### src/rtl/onehot_rr_arbiter.sv
// onehot_rr_arbiter
//   Round-robin arbiter that drives a one-hot select (plus its binary index)
//   toward a single consumer over a valid/ready handshake. While the consumer
//   stalls, the presented grant is frozen so the steered mux output is stable.
//
// Ports
//   clk        in   clock, all state updates on posedge
//   rst        in   synchronous reset, active-high
//   req        in   [N_REQS]  request vector, bit i from requester i
//   gnt_ready  in   consumer accepts the presented grant this cycle
//   gnt        out  [N_REQS]  one-hot grant, zero when gnt_valid is low
//   gnt_idx    out  [IDX_W]   binary index of the grant, zero when invalid
//   gnt_valid  out  a grant is presented
//
// state | meaning
// IDLE  | grant is a live combinational pick from req, searching up from ptr
// HOLD  | consumer stalled; grant frozen on hold_idx, req ignored
module onehot_rr_arbiter #(
    parameter int N_REQS = 4,
    parameter int IDX_W  = (N_REQS > 1) ? $clog2(N_REQS) : 1
) (
    input  logic              clk,
    input  logic              rst,
    input  logic [N_REQS-1:0] req,
    input  logic              gnt_ready,
    output logic [N_REQS-1:0] gnt,
    output logic [IDX_W-1:0]  gnt_idx,
    output logic              gnt_valid
);

    typedef enum logic {
        IDLE = 1'b0,
        HOLD = 1'b1
    } state_t;

    state_t             state_q, state_d;
    logic [IDX_W-1:0]   ptr_q, ptr_d;
    logic [IDX_W-1:0]   hold_idx_q, hold_idx_d;

    logic [IDX_W-1:0]   win_idx;
    logic               win_found;
    logic [IDX_W-1:0]   sel_idx;
    logic               sel_valid;

    // Index after i, wrapping at N_REQS-1; ptr never leaves 0..N_REQS-1.
    function automatic logic [IDX_W-1:0] inc_wrap(input logic [IDX_W-1:0] i);
        if (int'(i) >= N_REQS - 1) return '0;
        return i + IDX_W'(1);
    endfunction

    // Priority search starting at ptr_q and wrapping modulo N_REQS.
    always_comb begin
        int pos;
        win_idx   = '0;
        win_found = 1'b0;
        pos       = 0;
        for (int k = 0; k < N_REQS; k++) begin
            pos = int'(ptr_q) + k;
            if (pos >= N_REQS) pos = pos - N_REQS;
            if (!win_found && req[pos]) begin
                win_found = 1'b1;
                win_idx   = IDX_W'(pos);
            end
        end
    end

    // Reset forces the outputs low immediately, including a held grant.
    always_comb begin
        sel_idx   = '0;
        sel_valid = 1'b0;
        if (!rst) begin
            if (state_q == HOLD) begin
                sel_idx   = hold_idx_q;
                sel_valid = 1'b1;
            end else begin
                sel_idx   = win_idx;
                sel_valid = win_found;
            end
        end
    end

    always_comb begin
        gnt          = '0;
        gnt[sel_idx] = sel_valid;
        gnt_idx      = sel_idx;
        gnt_valid    = sel_valid;
    end

    always_comb begin
        state_d    = state_q;
        ptr_d      = ptr_q;
        hold_idx_d = hold_idx_q;
        case (state_q)
            IDLE: begin
                if (win_found) begin
                    if (gnt_ready) begin
                        ptr_d = inc_wrap(win_idx);
                    end else begin
                        hold_idx_d = win_idx;
                        state_d    = HOLD;
                    end
                end
            end
            HOLD: begin
                if (gnt_ready) begin
                    ptr_d   = inc_wrap(hold_idx_q);
                    state_d = IDLE;
                end
            end
            default: state_d = IDLE;
        endcase
    end

    always_ff @(posedge clk) begin
        if (rst) begin
            state_q    <= IDLE;
            ptr_q      <= '0;
            hold_idx_q <= '0;
        end else begin
            state_q    <= state_d;
            ptr_q      <= ptr_d;
            hold_idx_q <= hold_idx_d;
        end
    end

    a_onehot : assert property (@(posedge clk) disable iff (rst) $onehot0(gnt));
    a_valid  : assert property (@(posedge clk) disable iff (rst) gnt_valid == |gnt);
    a_index  : assert property (@(posedge clk) disable iff (rst)
                                gnt == (N_REQS'(gnt_valid) << gnt_idx));
    a_hold   : assert property (@(posedge clk) disable iff (rst)
                                (state_q == HOLD) |-> $stable(gnt));

endmodule

### config.mk
export PLATFORM = ihp-sg13g2
export DESIGN_NAME = onehot_rr_arbiter
export DESIGN_NICKNAME = d
export VERILOG_FILES = /design/src/rtl/onehot_rr_arbiter.sv
export SDC_FILE = /design/constraint.sdc
export NUM_CORES = 1
export LEC_CHECK = 0
export ABC_CLOCK_PERIOD_IN_PS = 900
export BUFFER_PORTS_ARGS = -buffer_cell sg13g2_buf_2
export CAP_MARGIN = 25
export CORE_AREA = 18 18 81 84
export CTS_CLUSTER_DIAMETER = 100
export DETAILED_ROUTE_END_ITERATION = 8
export DIE_AREA = 0 0 99 102
export GPL_TIMING_DRIVEN = 1
export PLACE_DENSITY = 0.43
export SLEW_MARGIN = 10
export SYNTH_ARGS = -nofsm -noshare
export SYNTH_HDL_FRONTEND = slang
export SYNTH_SLANG_ARGS = --single-unit
### constraint.sdc
create_clock -name clk -period 0.9 [get_ports clk]
set_input_delay 0.18 -clock clk [delete_from_list [all_inputs] [get_ports clk]]
set_output_delay 0.18 -clock clk [all_outputs]
set_load 0.02 [all_outputs]
==> results of run 1 <==
[power by group]
| part | internal [mW] | total, mW | switching (mW) |
|---|---|---|---|
| logic | 0.125 | 0.234 | 0.109 |
| registers | 0.322 | 0.337 | 0.0154 |
| clock network | 0.0687 | 0.127 | 0.0579 |
[logic make-up (layout without fill, tap and decap cells)]
kind of cell | after synthesis | count (layout) | share of synthesized area
simple gates | 35 | 35 | 0.3855
compound gates | 20 | 20 | 0.2355
flops | 5 | 5 | 0.2891
buf+inv | 7 | 52 | 0.06424
xor+xnor | 1 | 1 | 0.01713
other cells | 1 | 5 | 0.008566
[per-stage QoR]
step / hold slack [ns] / setup TNS, ns / std cells
CTS: 0.1858 / -1.780 / 114
global placement: 0.3382 / -2.152 / 105
finish: 0.1854 / -1.709 / 118
floorplan: 0.2299 / -0.3163 / 73
detailed placement: 0.3428 / -2.185 / 105
global route: 0.1873 / -2.399 / 118
[cell type report]
class | count | area [um^2] | area share
clock buffer | 3 | 27.22 | 0.01974
clock inverter | 1 | 5.443 | 0.003947
inverter | 6 | 47.17 | 0.03421
multi-input combinational | 56 | 580.6 | 0.4211
sequential | 5 | 248.6 | 0.1803
tie | 5 | 36.29 | 0.02632
timing repair buffer | 42 | 433.6 | 0.3145
[state kept, by name, summed over array words and instances, names as in the netlist]
name and flops:
hold_idx_q 2, ptr_q 2, state_q 1
[metal layers]
| metal | track usage | wire (um) |
|---|---|---|
| Metal2 | 0.07616 | 1119 |
| Metal3 | 0.05017 | 966 |
| Metal5 | 0 | 0 |
| Metal4 | 0 | 6 |
[repair_timing]
item / in CTS / in global routing
setup endpoints to repair: 10 / 11
setup buffers: 6 / 21
resized for setup: 12 / 9
pin swaps: 7 / 6
hold buffers: 0 / 0
[placed cells by master, fill, tap and decap left out, drive strengths merged]
cell,instances
buf,45
o21ai,11
nand2,8
inv,7
a21oi,6
nor2b,6
nor2,6
tiehi,5
dfrbpq,5
or2,3
nand2b,3
and3,3
nand3b,2
nor4,2
a22oi,1
or4,1
nand3,1
a21o,1
xor2,1
a221oi,1
[path summary, 6_finish.rpt]
kind / slack (ns) / depth (start not counted) / endpoint / from
worst min register to register: 0.39 / 3 / ptr_q[1] / ptr_q[1]
worst min-delay path: 0.19 / 2 / state_q / gnt_ready
worst max register to register: -0.03 / 7 / ptr_q[0] / ptr_q[1]
worst max-delay path: -0.27 / 7 / gnt[0] / ptr_q[1]
==> metrics.md, run 1 <==
| Metric | Value |
|---|---|
| Status | `finished with violations` |
| Failing checks | `negative setup slack` |
| Delay-heaviest family, CP | `simple AND/OR/NAND/NOR gates` |
| Top post-synthesis cells by area | `dfrbpq_1 29%, o21ai_1 12%, nand2_1 6.9%` |
| # setup viols final | `9` |
| Fin area | `1379 um^2` |
| Pins over their fanout limit | `0` |
| Initial Util | `0.2113` |
| Max-Cap Viols | `0` |
| Worst-Margin Slew | `0.1462 ns` |
| Post-synthesis sequential area ratio | `0.2891` |
| Vias after detailed routing | `604` |
| CORE AREA | `4010 um^2` |
| Clock latency on the worst-skew pair | `0.14 ns` |
| 1st-iter DRT viols | `30` |
| Post-synth top cells | `11 x o21ai_1, 8 x nand2_1, 6 x nor2_1` |
| DRT Wirelength | `2.093 mm` |
| Largest net degree at the start of global routing | `8` |
| CP bufs+invs | `3` |
| DIE WIDTH | `99 um` |
| Final WS setup | `-0.2658 ns` |
| GP Congestion | `0.4510` |
| Ys Warns | `1` |
| Inserted Diodes | `0` |
| Core Util, Final | `0.3439` |
| Vias per inst | `5.119` |
| Peak VDD IR | `5591 uV` |
| Final worst path period share | `1.295` |
| Row cnt | `17` |
| Slew Limit Fails | `0` |
| Max incr delay on CP | `0.21 ns` |
| Synth-to-layout area growth | `62.74%` |
| Top-area cell type share of the netlist area | `0.2891` |
| Share of cells above drive strength 1 | `0.3305` |
| Post-Synthesis Cells | `69` |
| Port bufs | `13` |
| RSZ-0062 raised after global routing | `yes` |
| Drt pass-1 iters | `4` |
| Hold Crit Class | `in -> reg` |
| CTS max path bufs | `2` |
| Top FF cell, synth | `dfrbpq_1` |
| Root Driver | `buf_2` |
| Cts bufs inserted | `3` |
| CP Launch Type | `flop` |
| Pwr Total | `0.6982 mW` |
| # H-tree levels | `1` |
| Final min period | `1.166 ns` |
| CP max-delay cell | `dfrbpq_2` |
| Hold violation count in the final report | `0` |
| Worst Setup End Kind | `output pin` |
| FMAX | `0.8578 GHz` |
| WL/cell | `17.74 um` |
| Clk slew on worst S/H paths | `0.04 ns` |
| Vias in the first global route | `617` |
| # fillers | `286` |
| Tapcells | `0` |
| Place WS | `-0.2667 ns` |
| IO Count | `14` |
| Post-place instance area | `1143 um^2` |
| Power Density | `506.4 nW/um^2` |
| Worst-path maximum fanout | `6` |
| Drt drc | `0` |
| Die Ht | `102 um` |
| ANT nets after route | `0` |
| Worst Path Arrival | `0.99 ns` |
| Rel. slew slack | `0.9417` |
| Gr ovfl total | `0` |
| Syn Area/Cell | `12.28 um^2` |
| Final HPWL DP | `1.602 mm` |
| CTS sink cnt | `5` |
| Post-synthesis instance area | `847.3 um^2` |
| Final Skew | `0.002849 ns` |
| Layout Nets | `126` |
| Dominant cell type by area after synthesis | `dfrbpq_1` |
| Initial antenna violation count | `0` |
| GR Util All Layers | `0.03098` |
| Most common cell in the netlist | `o21ai_1` |
| CTS tree | `built` |
| LEAKAGE | `170.4 nW` |
| First-pass GRT wire length | `3.398 mm` |
| CP cell instances | `inv_8 -> o21ai_1 -> a22oi_1 -> buf_2 -> nor4_2 -> or2_1 -> buf_8` |
| Setup CP Type | `reg -> out` |
| #FFs+latches synth | `5` |
| Yosys cell types | `23` |
| CP required | `0.72 ns` |
| DIE AREA | `10,100 um^2` |
No activity file was read; power rests on OpenSTA's default activity.
==> run 2, diff against run 1 <==
--- a/config.mk
+++ b/config.mk
@@ -9,6 +9,7 @@
 export BUFFER_PORTS_ARGS = -buffer_cell sg13g2_buf_2
 export CAP_MARGIN = 25
 export CORE_AREA = 18 18 81 84
+export CTS_BUF_LIST = sg13g2_buf_16
 export CTS_CLUSTER_DIAMETER = 100
 export DETAILED_ROUTE_END_ITERATION = 8
 export DIE_AREA = 0 0 99 102
==> run 2 against run 1 <==
Against the previous run:
- flip-flop and latch count did not move
- register-to-register slack barely moved
- critical path depth did not move
- the flow still finishes with violations (negative setup slack)
- first-iteration DRC count rose by 10%
- largest cell class unchanged
- combinational power fell by 3%
- clock power rose to 4.7 times the previous value
- via count fell by 1.3%
==> metrics.md, run 2 (synthesis gave the netlist of run 1 again) <==
| Metric | Value |
|---|---|
| Largest net degree at the start of global routing | `8 (unchanged)` |
| # H-tree levels | `1 (unchanged)` |
| CTS max path bufs | `2 (unchanged)` |
| Port bufs | `13 (unchanged)` |
| Status | `finished with violations` |
| Failing checks | `negative setup slack` |
| 1st-iter DRT viols | `33 (+10%)` |
| Root Driver | `buf_16` |
| Final Skew | `0.0002479 ns (-0.002601 ns)` |
| Worst-path maximum fanout | `6 (unchanged)` |
| Synth-to-layout area growth | `72.38%` |
| Hold Crit Class | `in -> reg` |
| Peak VDD IR | `7839 uV (+40%)` |
| Most common cell after layout, fill and taps aside | `buf_1` |
| GP Congestion | `0.4510 (unchanged)` |
| Clock power frac | `0.510 (+0.328)` |
| # setup viols final | `8 (-1)` |
| WL Metal3 | `971 um (+0.52%)` |
| Rel. slew slack | `0.9407 (-0.001021)` |
| Commonest cells after routing, fill and taps aside | `21 x buf_1, 12 x buf_2, 11 x o21ai_1` |
| Initial antenna violation count | `0 (unchanged)` |
| Logic pwr share | `0.197 (-0.139)` |
| FMAX | `0.8807 GHz (+2.7%)` |
| CP Launch Type | `flop` |
| Pins over their fanout limit | `0 (unchanged)` |
| Drt pass-1 iters | `4 (unchanged)` |
| WL Metal4 | `37 um (+520%)` |
| ANT nets after route | `0 (unchanged)` |
| DIE WIDTH | `99 um (unchanged)` |
| Post-CTS Hold Buffers | `0 (unchanged)` |
| Final worst path period share | `1.262 (-0.03372)` |
| Setup CP Type | `reg -> out` |
| CORE AREA | `4010 um^2 (unchanged)` |
| Final WS setup | `-0.2354 ns (+0.03035 ns)` |
| First-pass GRT wire length | `3.348 mm (-1.5%)` |
| CTS sink cnt | `5 (unchanged)` |
| Final min period | `1.135 ns (-0.03035 ns)` |
| GR Util All Layers | `0.03098 (unchanged)` |
| Sequential share of power | `0.293 (-0.190)` |
| Layout Nets | `123 (-2.4%)` |
| DIE AREA | `10,100 um^2 (unchanged)` |
| Share of cells above drive strength 1 | `0.3043 (-0.02616)` |
| Inserted Diodes | `0 (unchanged)` |
| Worst Path Arrival | `0.96 ns (-0.03 ns)` |
| Wl on Metal2 | `1.046 mm (-6.5%)` |
| Worst Setup End Kind | `output pin` |
| Worst hold slack | `0.2183 ns (+0.03284 ns)` |
| CTS tree | `built` |
| CP required | `0.72 ns (about the same)` |
| Net Sw Frac | `0.1941 (-0.06675)` |
| Setup TNS | `-1.407 ns (+0.3017 ns)` |
| Vias per inst | `5.183 (+1.2%)` |
| LEAKAGE | `168.8 nW (-0.95%)` |
| Vias after detailed routing | `596 (-1.3%)` |
| Tapcells | `0 (unchanged)` |
| Cts bufs inserted | `3 (unchanged)` |
| Slew Limit Fails | `0 (unchanged)` |
| IO Count | `14 (unchanged)` |
| Power Density | `792.4 nW/um^2 (+56%)` |
| # fillers | `272 (-4.9%)` |
| Drt drc | `0 (unchanged)` |
| Pint | `0.9326 mW (+81%)` |
| Clock latency on the worst-skew pair | `0.12 ns (-0.02 ns)` |
| RSZ-0062 raised after global routing | `yes` |
| Worst-Margin Slew | `0.1488 ns (+0.002560 ns)` |
| Switch Pwr | `0.2246 mW (+23%)` |
| Clk slew on worst S/H paths | `0.02 ns (-0.02 ns)` |
| Initial Util | `0.2113 (unchanged)` |
| Largest regs | `hold_idx_q x2, ptr_q x2, state_q x1` |
| Max-Cap Viols | `0 (unchanged)` |
| Row cnt | `17 (unchanged)` |
| WL/cell | `17.86 um (+0.70%)` |
| Final HPWL DP | `1.602 mm (unchanged)` |
| Hold violation count in the final report | `0 (unchanged)` |
| Die Ht | `102 um (unchanged)` |
| Gr ovfl total | `0 (unchanged)` |
| Vias in the first global route | `599 (-2.9%)` |
| DRT Wirelength | `2.054 mm (-1.9%)` |
run 2: changes by cell type in the layout (fill, tap and decap cells not counted), sizes merged:
cell  previous run  this run
buf             45        42
run 2: repair_timing:
action / 4_1_cts / 5_1_grt
setup buffers: 5 / 17
pin swaps: 5 / 6
setup endpoints to repair: 11 / 12
cloned: 0 / 0
resized for setup: 9 / 8
run 2: critical path, stage by stage, from the launching register on:
cell and delay, ns:
dfrbpq_2 0.21, inv_8 0.03, o21ai_1 0.10, a22oi_1 0.08, buf_2 0.11, nor4_2 0.11, or2_1 0.12, buf_8 0.08
run 2: metal layers:
metal / share of wire / track usage / vias to the layer above
Metal1: - / - / 325
Metal2: 0.51 / 0.07663 / 264
Metal3: 0.47 / 0.04980 / 7
Metal4: 0.018 / 0 / 0
Metal5: 0 / 0 / -
run 2: final cells by class:
type	instances	area, um^2	share of cell area
Multi-Input combinational cell	56	571.5	0.3913
Timing Repair Buffer	39	415.5	0.2845
Sequential cell	5	248.6	0.1702
Clock buffer	3	136.1	0.09317
Inverter	6	47.17	0.03230
Tie cell	5	36.29	0.02484
Clock inverter	1	5.443	0.003727
run 2: metrics by stage:
stage                     total power, mW  area [um^2]  std cells    util  worst slack (ns)
after floorplan                    0.4440        889.1         73       -          -0.08744
after global placement             0.5195         1143        105  0.2851           -0.2503
after detailed placement           0.5193         1143        105  0.2851           -0.2667
after CTS                           1.140         1384        113  0.3452           -0.2360
after global routing                1.203         1461        115  0.3643           -0.3108
final                               1.157         1461        115  0.3643           -0.2354
run 2: path summary, 6_finish.rpt:
check	startpoint	cells past startpoint	end	slack, ns
max	ptr_q[1]	7	gnt[0]	-0.24
min	gnt_ready	2	state_q	0.22
max reg2reg	ptr_q[1]	7	ptr_q[0]	-0.02
min reg2reg	ptr_q[1]	3	ptr_q[1]	0.39
run 2: power groups by stage:
stage               logic [mW]  registers, mW  clock network (mW)
global route             0.252          0.340               0.611
CTS                      0.205          0.338               0.597
global placement         0.181          0.339                   0
detailed placement       0.180          0.339                   0
floorplan                0.108          0.336                   0
finish                   0.228          0.339               0.591
